[src/rtl/keyboard_mole_key_scheduler.sv]
// PS/2 scan-code decoder for the whac-a-mole game: tracks held state of the nine
// game keys and queues one press event per new key-down toward the game FSM.
module keyboard_mole_key_scheduler #(
    parameter int unsigned TIMEOUT_CYCLES = 500000,
    parameter int unsigned FIFO_DEPTH     = 4
) (
    input  logic       CLOCK_50,
    input  logic       reset,
    input  logic       scan_ready,
    input  logic [7:0] scan_code,
    input  logic       key_ready,
    input  logic       clear_overflow,
    output logic       key_valid,
    output logic [3:0] key_index,
    output logic [8:0] held,
    output logic       overflow
);

    localparam int unsigned TW = $clog2(TIMEOUT_CYCLES + 1);
    localparam int unsigned PW = (FIFO_DEPTH > 1) ? $clog2(FIFO_DEPTH) : 1;
    localparam int unsigned CW = $clog2(FIFO_DEPTH + 1);

    localparam logic [1:0] ST_IDLE      = 2'd0;
    localparam logic [1:0] ST_BREAK     = 2'd1;
    localparam logic [1:0] ST_EXT       = 2'd2;
    localparam logic [1:0] ST_EXT_BREAK = 2'd3;

    localparam logic [TW-1:0] TMO_LAST = TW'(TIMEOUT_CYCLES - 1);
    localparam logic [CW-1:0] CNT_FULL = CW'(FIFO_DEPTH);

    logic [1:0]    state_q, state_d;
    logic [TW-1:0] tmo_q, tmo_d;
    logic          scan_ready_q, scan_ready_d;
    logic [8:0]    held_q, held_d;
    logic [3:0]    mem_q [FIFO_DEPTH];
    logic [3:0]    mem_d [FIFO_DEPTH];
    logic [PW-1:0] wr_ptr_q, wr_ptr_d;
    logic [PW-1:0] rd_ptr_q, rd_ptr_d;
    logic [CW-1:0] count_q, count_d;
    logic          overflow_q, overflow_d;

    logic       accept;
    logic       map_hit;
    logic [3:0] map_idx;
    logic       push_req;
    logic       push_ok;
    logic       drop;
    logic       pop;
    logic       full;

    always_comb begin
        map_hit = 1'b1;
        map_idx = 4'd0;
        case (scan_code)
            8'h15:   map_idx = 4'd0;
            8'h1D:   map_idx = 4'd1;
            8'h24:   map_idx = 4'd2;
            8'h1C:   map_idx = 4'd3;
            8'h1B:   map_idx = 4'd4;
            8'h23:   map_idx = 4'd5;
            8'h1A:   map_idx = 4'd6;
            8'h22:   map_idx = 4'd7;
            8'h21:   map_idx = 4'd8;
            default: map_hit = 1'b0;
        endcase
    end

    assign accept       = scan_ready & ~scan_ready_q;
    assign scan_ready_d = scan_ready;

    // Decoder and prefix timeout; an accept in the same cycle as expiry is decoded
    // against the still-pending prefix.
    always_comb begin
        state_d  = state_q;
        tmo_d    = tmo_q;
        held_d   = held_q;
        push_req = 1'b0;
        if (accept) begin
            tmo_d = '0;
            case (state_q)
                ST_IDLE: begin
                    if (scan_code == 8'hE0) begin
                        state_d = ST_EXT;
                    end else if (scan_code == 8'hF0) begin
                        state_d = ST_BREAK;
                    end else if (map_hit && !held_q[map_idx]) begin
                        held_d[map_idx] = 1'b1;
                        push_req        = 1'b1;
                    end
                end
                ST_BREAK: begin
                    state_d = ST_IDLE;
                    if (map_hit) begin
                        held_d[map_idx] = 1'b0;
                    end
                end
                ST_EXT: begin
                    state_d = (scan_code == 8'hF0) ? ST_EXT_BREAK : ST_IDLE;
                end
                default: begin
                    state_d = ST_IDLE;
                end
            endcase
        end else if (state_q == ST_IDLE) begin
            tmo_d = '0;
        end else if (tmo_q == TMO_LAST) begin
            state_d = ST_IDLE;
            tmo_d   = '0;
        end else begin
            tmo_d = tmo_q + TW'(1);
        end
    end

    assign key_valid = (count_q != '0);
    assign full      = (count_q == CNT_FULL);
    assign pop       = key_valid & key_ready;
    assign push_ok   = push_req & (~full | pop);
    assign drop      = push_req & full & ~pop;

    always_comb begin
        mem_d    = mem_q;
        wr_ptr_d = wr_ptr_q;
        rd_ptr_d = rd_ptr_q;
        count_d  = count_q;
        if (push_ok) begin
            mem_d[wr_ptr_q] = map_idx;
            wr_ptr_d        = wr_ptr_q + PW'(1);
        end
        if (pop) begin
            rd_ptr_d = rd_ptr_q + PW'(1);
        end
        case ({push_ok, pop})
            2'b10:   count_d = count_q + CW'(1);
            2'b01:   count_d = count_q - CW'(1);
            default: count_d = count_q;
        endcase
    end

    always_comb begin
        overflow_d = overflow_q;
        if (drop) begin
            overflow_d = 1'b1;
        end else if (clear_overflow) begin
            overflow_d = 1'b0;
        end
    end

    always_ff @(posedge CLOCK_50 or negedge reset) begin
        if (!reset) begin
            state_q      <= ST_IDLE;
            tmo_q        <= '0;
            scan_ready_q <= 1'b0;
            held_q       <= '0;
            wr_ptr_q     <= '0;
            rd_ptr_q     <= '0;
            count_q      <= '0;
            overflow_q   <= 1'b0;
            for (int unsigned i = 0; i < FIFO_DEPTH; i++) begin
                mem_q[i] <= '0;
            end
        end else begin
            state_q      <= state_d;
            tmo_q        <= tmo_d;
            scan_ready_q <= scan_ready_d;
            held_q       <= held_d;
            wr_ptr_q     <= wr_ptr_d;
            rd_ptr_q     <= rd_ptr_d;
            count_q      <= count_d;
            overflow_q   <= overflow_d;
            mem_q        <= mem_d;
        end
    end

    assign key_index = key_valid ? mem_q[rd_ptr_q] : 4'd0;
    assign held      = held_q;
    assign overflow  = overflow_q;

endmodule
[config.mk]
export PLATFORM = ihp-sg13g2
export DESIGN_NAME = keyboard_mole_key_scheduler
export DESIGN_NICKNAME = d
export VERILOG_FILES = /design/src/rtl/keyboard_mole_key_scheduler.sv
export SDC_FILE = /design/constraint.sdc
export NUM_CORES = 1
export LEC_CHECK = 0
export BUFFER_PORTS_ARGS = -buffer_cell sg13g2_buf_2
export CORE_ASPECT_RATIO = 1.75
export CORE_MARGIN = 20
export CORE_UTILIZATION = 44
export DETAILED_ROUTE_END_ITERATION = 8
export GPL_TIMING_DRIVEN = 0
export HOLD_SLACK_MARGIN = 0.12
export PLACE_DENSITY_LB_ADDON = 0.15
export SLEW_MARGIN = 20
export SYNTH_ARGS = -nofsm -noshare
export SYNTH_HDL_FRONTEND = slang
export SYNTH_SLANG_ARGS = --single-unit
[constraint.sdc]
create_clock -name CLOCK_50 -period 2.2 [get_ports CLOCK_50]
set_input_delay 0.44 -clock CLOCK_50 [delete_from_list [all_inputs] [get_ports CLOCK_50]]
set_output_delay 0.44 -clock CLOCK_50 [all_outputs]
set_load 0.02 [all_outputs]
==> summary.md, run 1 <==
| Metric | Value |
|---|---|
| Outcome | finished clean |
| DRT Wirelength | 9880 µm |
| Final Total Pwr | 2200 µW |
| Final Cycle Share | 98.1% |
| Pins Over Slew Limit | 0 |
| Largest stage delay on the critical path | 0.21 ns |
| Clock Sinks | 55 |
| CTS root buf | buf_8 |
| Placement row count | 38 |
| Max-cap violations | 0 |
| CP startpoint kind | primary input |
| Gr ovfl total | 0 |
| Initial Util | 45.2% |
| Clk slew on worst S/H paths | 0.03 ns |
| Peak VDD IR | 1.91 mV |
| IO Pins | 28 |
| HPWL Detailed | 7350 µm |
| CTS tree | done |
| Total die area | 23000 µm² |
| Top-area cell type share of the netlist area | 50.0% |
| DP Cell Count | 337 |
| Seq/Total Area, Yosys | 50.0% |
| WS Path Type | in -> reg |
| Endpoints failing hold | 0 |
| Antenna violations before repair | 0 |
| Post-DRT Antenna Nets | 0 |
| Layout cell share with drive strength beyond 1 | 14.5% |
| Max-fanout violation count | 0 |
| DR vias | 2325 |
| Buffers on Ports | 25 |
| Synth cell count leaders | dfrbpq_1 (55), nor2_1 (35), mux2_1 (28) |
| Most frequent cell after synthesis | dfrbpq_1 |
| Max Clk Rate | 463 MHz |
| Area grow syn2layout | 13.0% |
| DR vias/cell | 6.49 |
| Top cells by area, synth | dfrbpq_1 (50%), mux2_1 (9.4%), nor2_1 (4.7%) |
| Grt Metal2 use | 18.1% |
| RePlAce Congestion | 0.478 |
| Worst Path Required | 2.26 ns |
| Max H-tree Level | 3 |
| RSZ-0062 raised after global routing | false |
| Synthesized area | 5390 µm² |
| Non-filler instance count after layout | 358 |
| Synthesis-stage register bit count | 55 |
| Core ar. | 11900 µm² |
| Vias in the first global route | 2329 |
| Ant diodes | 0 |
| Min-Delay Path Class | reg -> reg |
| Cell taking the most area after synthesis | dfrbpq_1 |
| Library cells used by synthesis | 31 |
| Die Height | 186 µm |
| Tap cells | 0 |
| Violation count after the first detailed-route iteration | 106 |
| Avg Synthesized Cell Area | 18.2 µm² |
| Worst slew pin tran | 0.443 ns |
| Hold buffer count at cts | 0 |
| DRC viols | 0 |
| DIE WIDTH | 124 µm |
| DR WL/cell | 27.6 µm |
| Hold_ws | 0.293 ns |
| Synth Warn # | 1 |
| Largest fanout on the critical path | 8 |
| Total track usage | 6.12% |
| Num CTS Buffers | 9 |
| Slowest stage cell, crit path | a221oi_1 |
| CP arrival | 2.22 ns |
| First-pass GRT wire length | 15300 µm |
| Syn Nets | 309 |
| CP Capture Type | register |
| CTS max path bufs | 2 |
| NumNets Final | 372 |
| Power Density | 360 nW/µm² |
| Mapped Cells | 296 |
| Cell Chain, Critical Path | buf_8 > buf_4 > nor2b_2 > and3_1 > buf_2 > buf_4 > o21ai_1 > a221oi_1 > buf_2 > buf_1 > nand4_1 > nand2_2 > nand4_1 > mux2_1 |
| Primary FF master, synth | dfrbpq_1 |
| Endpoints failing setup | 0 |
| Slew headroom | 82.3% |
| Clk_skew | 0.00248 ns |
| Metal4 GRT Util | 0% |
| Busiest grt layer | Metal2 |
| Drt pass-1 iters | 4 |
| Largest net degree at the start of global routing | 9 |
| Skew-Pair Late Insertion Delay | 0.18 ns |
| Minimum clock period after layout | 2.16 ns |
| Metal3 usage | 7.84% |
| Leak | 0.392 µW |
## power by group
group	switching [µW]	internal (µW)
registers	29.8	1410
clock network	241	303
logic	86.2	126
total	357	1840
## kinds of logic (layout without fill, tap and decap cells)
group / count (synthesis) / count (layout) / share of synthesized area [%]
compound gates: 24 / 24 / 4.65
flops: 55 / 55 / 50.0
simple gates: 138 / 138 / 23.8
buf+inv: 25 / 87 / 3.37
xor+xnor: 22 / 22 / 5.93
mux: 32 / 32 / 12.3
## timing repair
item                                    4_1_cts  5_1_grt
endpoints found under the setup margin       26       22
gates cloned                                  0        0
gates resized for setup                       5        6
setup buffers                                 8        3
pin swaps                                     5        4
## cells in the final DEF, fill, tap and decap left out, types with 2 or more instances in the layout
master and count:
inv_1 15, nor2b_1 7, nand4_1 15, buf_1 25
a221oi_1 4, and3_1 5, dfrbpq_1 55, xor2_1 8
buf_2 30, and2_1 2, o21ai_1 11, or2_1 5
nand3_1 11, nor4_1 6, nand3b_1 5, a21oi_1 5
xnor2_1 14, mux4_1 4, a22oi_1 2, or4_1 3
nand2_2 3, a21o_1 2, and4_1 5, nand2b_1 11
nor2_1 35, buf_8 10, nor3_1 6, mux2_1 28
nand2_1 17, buf_4 7
## metrics by stage
stage	setup TNS, ns	utilization [%]	worst slack (ns)	instance area [µm²]
after floorplan	0	-	0.162	5390
after global placement	-5.67	47.1	-0.347	5610
after global routing	0	51.0	0.00127	6090
final	0	51.0	0.0418	6090
after detailed placement	-11.32	48.0	-0.550	5730
after CTS	0	50.7	0.00690	6050
## registers in the layout (all words and copies together) (netlist names)
name          count
overflow          1
count_q           3
mem_q            16
state_q           2
wr_ptr_q          2
held              9
rd_ptr_q          2
scan_ready_q      1
tmo_q            19
## final cells by class
class | instances | area (µm²)
Clock inverter | 1 | 5.44
Sequential cell | 55 | 2690
Inverter | 14 | 76.2
Timing Repair Buffer | 52 | 472
Clock buffer | 9 | 212
Buffer | 11 | 107
Multi-Input combinational cell | 216 | 2520
Fill cell | 696 | 5840
## routing by layer
layer	vias to the layer above	wire (µm)	share of wire (%)
Metal1	1216	-	-
Metal2	1058	5880	60
Metal3	51	3650	37
Metal4	0	347	3.5
Metal5	-	0	0
## final timing paths
kind | start | cells past startpoint | slack (ns) | to
min | overflow$_DFFE_PN0P_ | 2 | 0.29 | overflow$_DFFE_PN0P_
min in group asynchronous | reset | 2 | 0.65 | tmo_q[6]$_DFF_PN0_
max reg2reg | tmo_q[0]$_DFF_PN0_ | 8 | 0.40 | tmo_q[17]$_DFF_PN0_
min reg2reg | overflow$_DFFE_PN0P_ | 2 | 0.29 | overflow$_DFFE_PN0P_
max in group asynchronous | reset | 4 | 0.93 | mem_q[1]$_DFFE_PN0P_
max | scan_code[4] | 14 | 0.04 | held[4]$_DFFE_PN0P_
## critical path: cells and delay by family
family | cells | cell delay (ns)
and+or+nand+nor | 5 | 0.73
buffers and inverters | 6 | 0.59
AOI/OAI and AO/OA | 2 | 0.28
muxes | 1 | 0.17
Note: power is estimated with default switching activity, not from simulation.
==> run 2: changes to the inputs <==
Settings changed: CORE_UTILIZATION 44 to 45.
==> summary.md, run 2 (synthesis gave the netlist of run 1 again) <==
| Metric | Value |
|---|---|
| DR vias | 2307 (was 2325) |
| Min-Delay Path Class | reg -> reg (unchanged) |
| Largest fanout on the critical path | 8 (unchanged) |
| DR WL/cell | 26.8 µm (was 27.6 µm) |
| Max reg flops | 19 (unchanged) |
| Skew-Pair Late Insertion Delay | 0.18 ns (about the same) |
| Die Height | 185 µm (was 186 µm) |
| Endpoints failing setup | 0 (unchanged) |
| Max Clk Rate | 472 MHz (was 463 MHz) |
| Commonest non-fill, non-tap cells in the layout | dfrbpq_1 (55), nor2_1 (35), buf_2 (30) (unchanged) |
| Worst Reg-to-Reg Cells | 8 (unchanged) |
| Gr ovfl total | 0 (unchanged) |
| Placement row count | 37 (was 38) |
| Largest stage delay on the critical path | 0.21 ns (about the same) |
| Outcome | finished clean (unchanged) |
| Ant diodes | 0 (unchanged) |
| Final Total Pwr | 2190 µW (was 2200 µW) |
| Busiest grt layer | Metal2 (unchanged) |
| Clk_skew | 0.00355 ns (was 0.00248 ns) |
| Area grow syn2layout | 12.6% (was 13.0%) |
| RSZ-0062 raised after global routing | false (unchanged) |
| Critical path startpoint | scan_code[4] (unchanged) |
| Worst reg2reg setup slack | 0.40 ns (about the same) |
| Hold buffer count at cts | 0 (unchanged) |
| Power Density | 361 nW/µm² (was 360 nW/µm²) |
| Pins Over Slew Limit | 0 (unchanged) |
| CTS max path bufs | 2 (unchanged) |
| Peak VDD IR | 1.40 mV (was 1.91 mV) |
| Multi-input logic area | 2510 µm² (was 2520 µm²) |
| Metal3 usage | 7.38% (was 7.84%) |
| Largest net degree at the start of global routing | 9 (unchanged) |
| Initial Util | 46.9% (was 45.2%) |
| Endpoints failing hold | 0 (unchanged) |
| Drt pass-1 iters | 4 (unchanged) |
| CP Capture Type | register (unchanged) |
| Slew headroom | 84.8% (was 82.3%) |
| Num CTS Buffers | 9 (unchanged) |
| RePlAce Congestion | 0.481 (was 0.478) |
| Total die area | 22700 µm² (was 23000 µm²) |
| Storage cell area | 2690 µm² (unchanged) |
| Max-cap violations | 0 (unchanged) |
| Clock Power Share | 24.5% (was 24.8%) |
| First-pass GRT wire length | 15300 µm (about the same) |
| IO Pins | 28 (unchanged) |
| Slowest stage cell, crit path | a221oi_1 (unchanged) |
| DRC viols | 0 (unchanged) |
| Antenna violations before repair | 0 (unchanged) |
| DIE WIDTH | 123 µm (was 124 µm) |
| Post-DRT Antenna Nets | 0 (unchanged) |
| Core ar. | 11500 µm² (was 11900 µm²) |
| Cell Chain, Critical Path | buf_8 > buf_4 > nor2b_2 > and3_1 > buf_2 > buf_4 > o21ai_1 > a221oi_1 > nand4_1 > buf_2 > nand2_2 > buf_2 > buf_4 > mux2_1 > mux2_1 (was buf_8 > buf_4 > nor2b_2 > and3_1 > buf_2 > buf_4 > o21ai_1 > a221oi_1 > buf_2 > buf_1 > nand4_1 > nand2_2 > nand4_1 > mux2_1) |
| CP arrival | 2.18 ns (was 2.22 ns) |
| Max H-tree Level | 3 (unchanged) |
| Largest register by flop count | tmo_q (unchanged) |
| Switching fraction of total power | 16.1% (was 16.3%) |
| Clock Sinks | 55 (unchanged) |
| Reg2Reg Capture Point | tmo_q[18]$_DFF_PN0_ (was tmo_q[17]$_DFF_PN0_) |
| Non-filler instance count after layout | 357 (was 358) |
| DRT Wirelength | 9580 µm (was 9880 µm) |
| Final Cycle Share | 96.3% (was 98.1%) |
| CP endpoint | count_q[1]$_DFFE_PN0P_ (was held[4]$_DFFE_PN0P_) |
| Internal Pwr Total | 1840 µW (about the same) |
| HPWL Detailed | 7250 µm (was 7350 µm) |
| Seq pwr share | 65.9% (was 65.5%) |
| Clk slew on worst S/H paths | 0.03 ns (about the same) |
| DP Cell Count | 338 (was 337) |
| Layout cell share with drive strength beyond 1 | 13.7% (was 14.5%) |
| Buffers on Ports | 25 (unchanged) |
| WS Path Type | in -> reg (unchanged) |
| Worst R2R Start | tmo_q[0]$_DFF_PN0_ (unchanged) |
| Metal4 GRT Util | 0% (unchanged) |
| CTS tree | done (unchanged) |
| Tap cells | 0 (unchanged) |
| Worst Path Required | 2.26 ns (about the same) |
| NumNets Final | 371 (was 372) |
| Max-fanout violation count | 0 (unchanged) |
| Comb power frac | 9.6% (was 9.7%) |
| Grt Metal2 use | 18.5% (was 18.1%) |
| Worst slew pin tran | 0.382 ns (was 0.443 ns) |
| CP startpoint kind | primary input (unchanged) |
| Filler cell count | 646 (was 696) |
| CTS root buf | buf_8 (unchanged) |
| Violation count after the first detailed-route iteration | 107 (was 106) |
| Switching pwr | 351 µW (was 357 µW) |
| Leak | 0.367 µW (was 0.392 µW) |
| Vias in the first global route | 2340 (was 2329) |
| DR vias/cell | 6.46 (was 6.49) |
| Total track usage | 6.07% (was 6.12%) |
| Commonest non-fill, non-tap cell in the layout | dfrbpq_1 (unchanged) |
| Minimum clock period after layout | 2.12 ns (was 2.16 ns) |
-- run 2: stage by stage --
stage	hold WS, ns	utilization [%]	instance area [µm²]	worst slack [ns]	TNS [ns]
5_1_grt	0.320	52.9	6070	0.00973	0
2_1_floorplan	0.283	-	5390	0.162	0
6_report	0.292	52.9	6070	0.0811	0
4_1_cts	0.296	52.4	6020	0.0352	0
3_5_place_dp	0.288	50.0	5740	-0.519	-10.33
3_3_place_gp	0.283	48.9	5610	-0.292	-4.79
-- run 2: final cells by class --
| class | instances | share of cell area [%] |
|---|---|---|
| Clock inverter | 1 | 0.0897 |
| Inverter | 14 | 1.26 |
| Clock buffer | 9 | 3.50 |
| Sequential cell | 55 | 44.4 |
| Timing Repair Buffer | 51 | 7.54 |
| Buffer | 11 | 1.76 |
| Multi-Input combinational cell | 216 | 41.4 |
-- run 2: metal layers --
metal,part of all wire (%),vias to the layer above,routed length (µm)
Metal3,35,56,3380
Metal5,0,-,0
Metal4,4.0,0,383
Metal2,61,1039,5820
Metal1,-,1212,-
-- run 2: what timing repair did --
action                                  4_1_cts  5_1_grt
gates resized for setup                       4        6
endpoints found under the setup margin       24       20
pin swaps                                     5        3
setup buffers                                 6        3
-- run 2: worst min-delay path by stage --
stage,depth (start not counted),start,to
floorplan,1,tmo_q[0]$_DFF_PN0_,tmo_q[0]$_DFF_PN0_
global placement,2,overflow$_DFFE_PN0P_,overflow$_DFFE_PN0P_
detailed placement,2,overflow$_DFFE_PN0P_,overflow$_DFFE_PN0P_
CTS,2,overflow$_DFFE_PN0P_,overflow$_DFFE_PN0P_
global route,2,overflow$_DFFE_PN0P_,overflow$_DFFE_PN0P_
finish,2,overflow$_DFFE_PN0P_,overflow$_DFFE_PN0P_
-- run 2: power by group through the flow --
| stage | clock, µW | combinational [µW] | sequential, µW |
|---|---|---|---|
| 2_1_floorplan | 0 | 152 | 1450 |
| 3_3_place_gp | 0 | 198 | 1450 |
| 3_5_place_dp | 0 | 207 | 1450 |
| 4_1_cts | 551 | 209 | 1440 |
| 5_1_grt | 585 | 225 | 1440 |
| 6_report | 537 | 210 | 1440 |
-- run 2: worst max-delay path, delay by kind of cell --
family          cells  cell delay, ns
compound gates      2            0.27
simple gates        4            0.49
buf+inv             7            0.70
mux                 2            0.27
==> run 3: changes to the inputs <==
Settings changed: CORE_UTILIZATION 45 to 59.
==> summary.md, run 3 (synthesis gave the netlist of run 1 again) <==
| Metric | Value |
|---|---|
| Outcome | finished clean (unchanged) |
| Seq pwr share | 71.7% (was 65.9%) |
| Worst Path Required | 2.32 ns (was 2.26 ns) |
| Worst reg2reg setup slack | 0.40 ns (about the same) |
| Cell mode on critical path | buf_2 |
| Max-fanout violation count | 0 (unchanged) |
| Ant diodes | 0 (unchanged) |
| Max Clk Rate | 473 MHz (was 472 MHz) |
| Drt pass-1 iters | 4 (unchanged) |
| Total track usage | 7.22% (was 6.07%) |
| Filler cell count | 427 (was 646) |
| Commonest non-fill, non-tap cells in the layout | dfrbpq_1 (55), nor2_1 (35), buf_2 (31) (was dfrbpq_1 (55), nor2_1 (35), buf_2 (30)) |
| HPWL Detailed | 7070 µm (was 7250 µm) |
| NumNets Final | 371 (unchanged) |
| Num CTS Buffers | 9 (unchanged) |
| Violation count after the first detailed-route iteration | 138 (was 107) |
| Final Cycle Share | 96.1% (was 96.3%) |
| Layout Utilization | 68.7% (was 52.9%) |
| DR WL/cell | 25.8 µm (was 26.8 µm) |
| Largest net degree at the start of global routing | 9 (unchanged) |
| Peak VDD IR | 2.45 mV (was 1.40 mV) |
| Placed standard-cell area | 5740 µm² (unchanged) |
| Worst R2R Start | tmo_q[0]$_DFF_PN0_ (unchanged) |
| Tap cells | 0 (unchanged) |
| CP startpoint kind | primary input (unchanged) |
| Max H-tree Level | 3 (unchanged) |
| Hold path startpoint | scan_ready (was overflow$_DFFE_PN0P_) |
| DR vias/cell | 6.60 (was 6.46) |
| CTS tree | done (unchanged) |
| Setup TNS | 0 ns (unchanged) |
| Total die area | 18700 µm² (was 22700 µm²) |
| Reg2Reg Capture Point | tmo_q[17]$_DFF_PN0_ (was tmo_q[18]$_DFF_PN0_) |
| RSZ-0062 raised after global routing | false (unchanged) |
| Comb power frac | 10.5% (was 9.6%) |
| Core ar. | 8710 µm² (was 11500 µm²) |
| CP Capture Type | register (unchanged) |
| Slowest stage cell, crit path | a221oi_1 (unchanged) |
| Worst Reg-to-Reg Cells | 8 (unchanged) |
| Antenna violations before repair | 0 (unchanged) |
| Clk slew on worst S/H paths | 0.05 ns (was 0.03 ns) |
| Endpoints failing setup | 0 (unchanged) |
| Storage cell area | 2690 µm² (unchanged) |
| Hold path depth | 1 (was 2) |
| IO Pins | 28 (unchanged) |
| Skew-Pair Late Insertion Delay | 0.24 ns (was 0.18 ns) |
| RePlAce Congestion | 0.484 (was 0.481) |
| Buffers on Ports | 25 (unchanged) |
| Largest register by flop count | tmo_q (unchanged) |
| Slew headroom | 85.5% (was 84.8%) |
| Worst setup margin | 0.0858 ns (was 0.0811 ns) |
| Design area | 5980 µm² (was 6070 µm²) |
| Worst Hold End | scan_ready_q$_DFF_PN0_ (was overflow$_DFFE_PN0P_) |
| CTS root buf | buf_4 (was buf_8) |
| Gr ovfl total | 0 (unchanged) |
| Crit-path leading delay family | buffers and inverters (unchanged) |
| Die Height | 166 µm (was 185 µm) |
| Buf+Inv Stages, Crit Path | 7 (unchanged) |
| Initial Util | 61.9% (was 46.9%) |
| Placement row count | 32 (was 37) |
| Minimum clock period after layout | 2.11 ns (was 2.12 ns) |
| CP arrival | 2.24 ns (was 2.18 ns) |
| Largest stage delay on the critical path | 0.23 ns (was 0.21 ns) |
| Hold_ws | 0.300 ns (was 0.292 ns) |
| Hold buffer count at cts | 0 (unchanged) |
| CTS max path bufs | 2 (unchanged) |
| Internal Pwr Total | 1680 µW (was 1840 µW) |
| DRC viols | 0 (unchanged) |
| Post-DRT Antenna Nets | 0 (unchanged) |
| Max reg flops | 19 (unchanged) |
| Clock Power Share | 17.8% (was 24.5%) |
| Multi-input logic area | 2520 µm² (was 2510 µm²) |
| Clock Sinks | 55 (unchanged) |
| Switching fraction of total power | 15.9% (was 16.1%) |
| Critical path startpoint | scan_code[4] (unchanged) |
| Area grow syn2layout | 11.1% (was 12.6%) |
| Endpoints failing hold | 0 (unchanged) |
| DRT Wirelength | 9190 µm (was 9580 µm) |
| Clk_skew | 0.00713 ns (was 0.00355 ns) |
| Max-cap violations | 0 (unchanged) |
| First-pass GRT wire length | 15000 µm (was 15300 µm) |
| Layout cell share with drive strength beyond 1 | 14.0% (was 13.7%) |
| Cell Chain, Critical Path | buf_8 > buf_2 > nor2b_2 > and3_1 > buf_2 > buf_2 > o21ai_1 > a221oi_1 > nand4_1 > buf_2 > nand2_2 > buf_2 > buf_4 > mux2_1 > mux2_1 (was buf_8 > buf_4 > nor2b_2 > and3_1 > buf_2 > buf_4 > o21ai_1 > a221oi_1 > nand4_1 > buf_2 > nand2_2 > buf_2 > buf_4 > mux2_1 > mux2_1) |
| Power Density | 334 nW/µm² (was 361 nW/µm²) |
| Commonest non-fill, non-tap cell in the layout | dfrbpq_1 (unchanged) |
| Pins Over Slew Limit | 0 (unchanged) |
| DIE WIDTH | 112 µm (was 123 µm) |
| Leak | 0.198 µW (was 0.367 µW) |
| Largest fanout on the critical path | 8 (unchanged) |
| WS Path Type | in -> reg (unchanged) |
| Switching pwr | 317 µW (was 351 µW) |
| Worst slew pin tran | 0.364 ns (was 0.382 ns) |
| DR vias | 2355 (was 2307) |
| Vias in the first global route | 2320 (was 2340) |
| Min-Delay Path Class | in -> reg (was reg -> reg) |
| Setup WS pre-CTS | -0.489 ns (was -0.519 ns) |
[run 3: timing repair]
action                                  4_1_cts  5_1_grt
setup buffers                                 8        1
endpoints found under the setup margin       21       27
pin swaps                                     5        2
gates resized for setup                       3        5
endpoints found under the hold margin         0        0
[run 3: worst max path at each step]
stage,end,slack [ns],cells past startpoint
2_1_floorplan,count_q[1]$_DFFE_PN0P_,0.16,10
3_3_place_gp,mem_q[3]$_DFFE_PN0P_,-0.28,10
3_5_place_dp,count_q[1]$_DFFE_PN0P_,-0.49,14
4_1_cts,count_q[1]$_DFFE_PN0P_,0.06,15
5_1_grt,count_q[1]$_DFFE_PN0P_,0.01,15
6_report,count_q[1]$_DFFE_PN0P_,0.09,15
[run 3: power groups by stage]
stage | combinational [µW] | clock, µW | sequential [µW]
after global routing | 223 | 392 | 1440
after global placement | 195 | 0 | 1450
after floorplan | 152 | 0 | 1450
after detailed placement | 205 | 0 | 1450
after CTS | 208 | 361 | 1430
final | 210 | 355 | 1430
[run 3: final cells by class]
type / count / share of cell area, %
clock buffers: 9 / 2.18
multi-input cells: 216 / 42.1
clock inverters: 1 / 0.0910
repair buffers: 51 / 7.52
inverters: 14 / 1.27
plain buffers: 11 / 1.82
flip-flops and latches: 55 / 45.0
[run 3: per-stage QoR]
stage / total power (µW) / instances
after floorplan: 1600 / 296
after global placement: 1650 / 321
after detailed placement: 1660 / 338
after CTS: 2000 / 356
after global routing: 2050 / 357
final: 2000 / 357
[run 3: metal layers]
layer | wire length (µm) | track usage, % | vias to the layer above
Metal1 | - | - | 1214
Metal2 | 5610 | 21.5 | 1078
Metal3 | 3310 | 8.70 | 63
Metal4 | 280 | 0.151 | 0
Metal5 | 0 | 0 | -
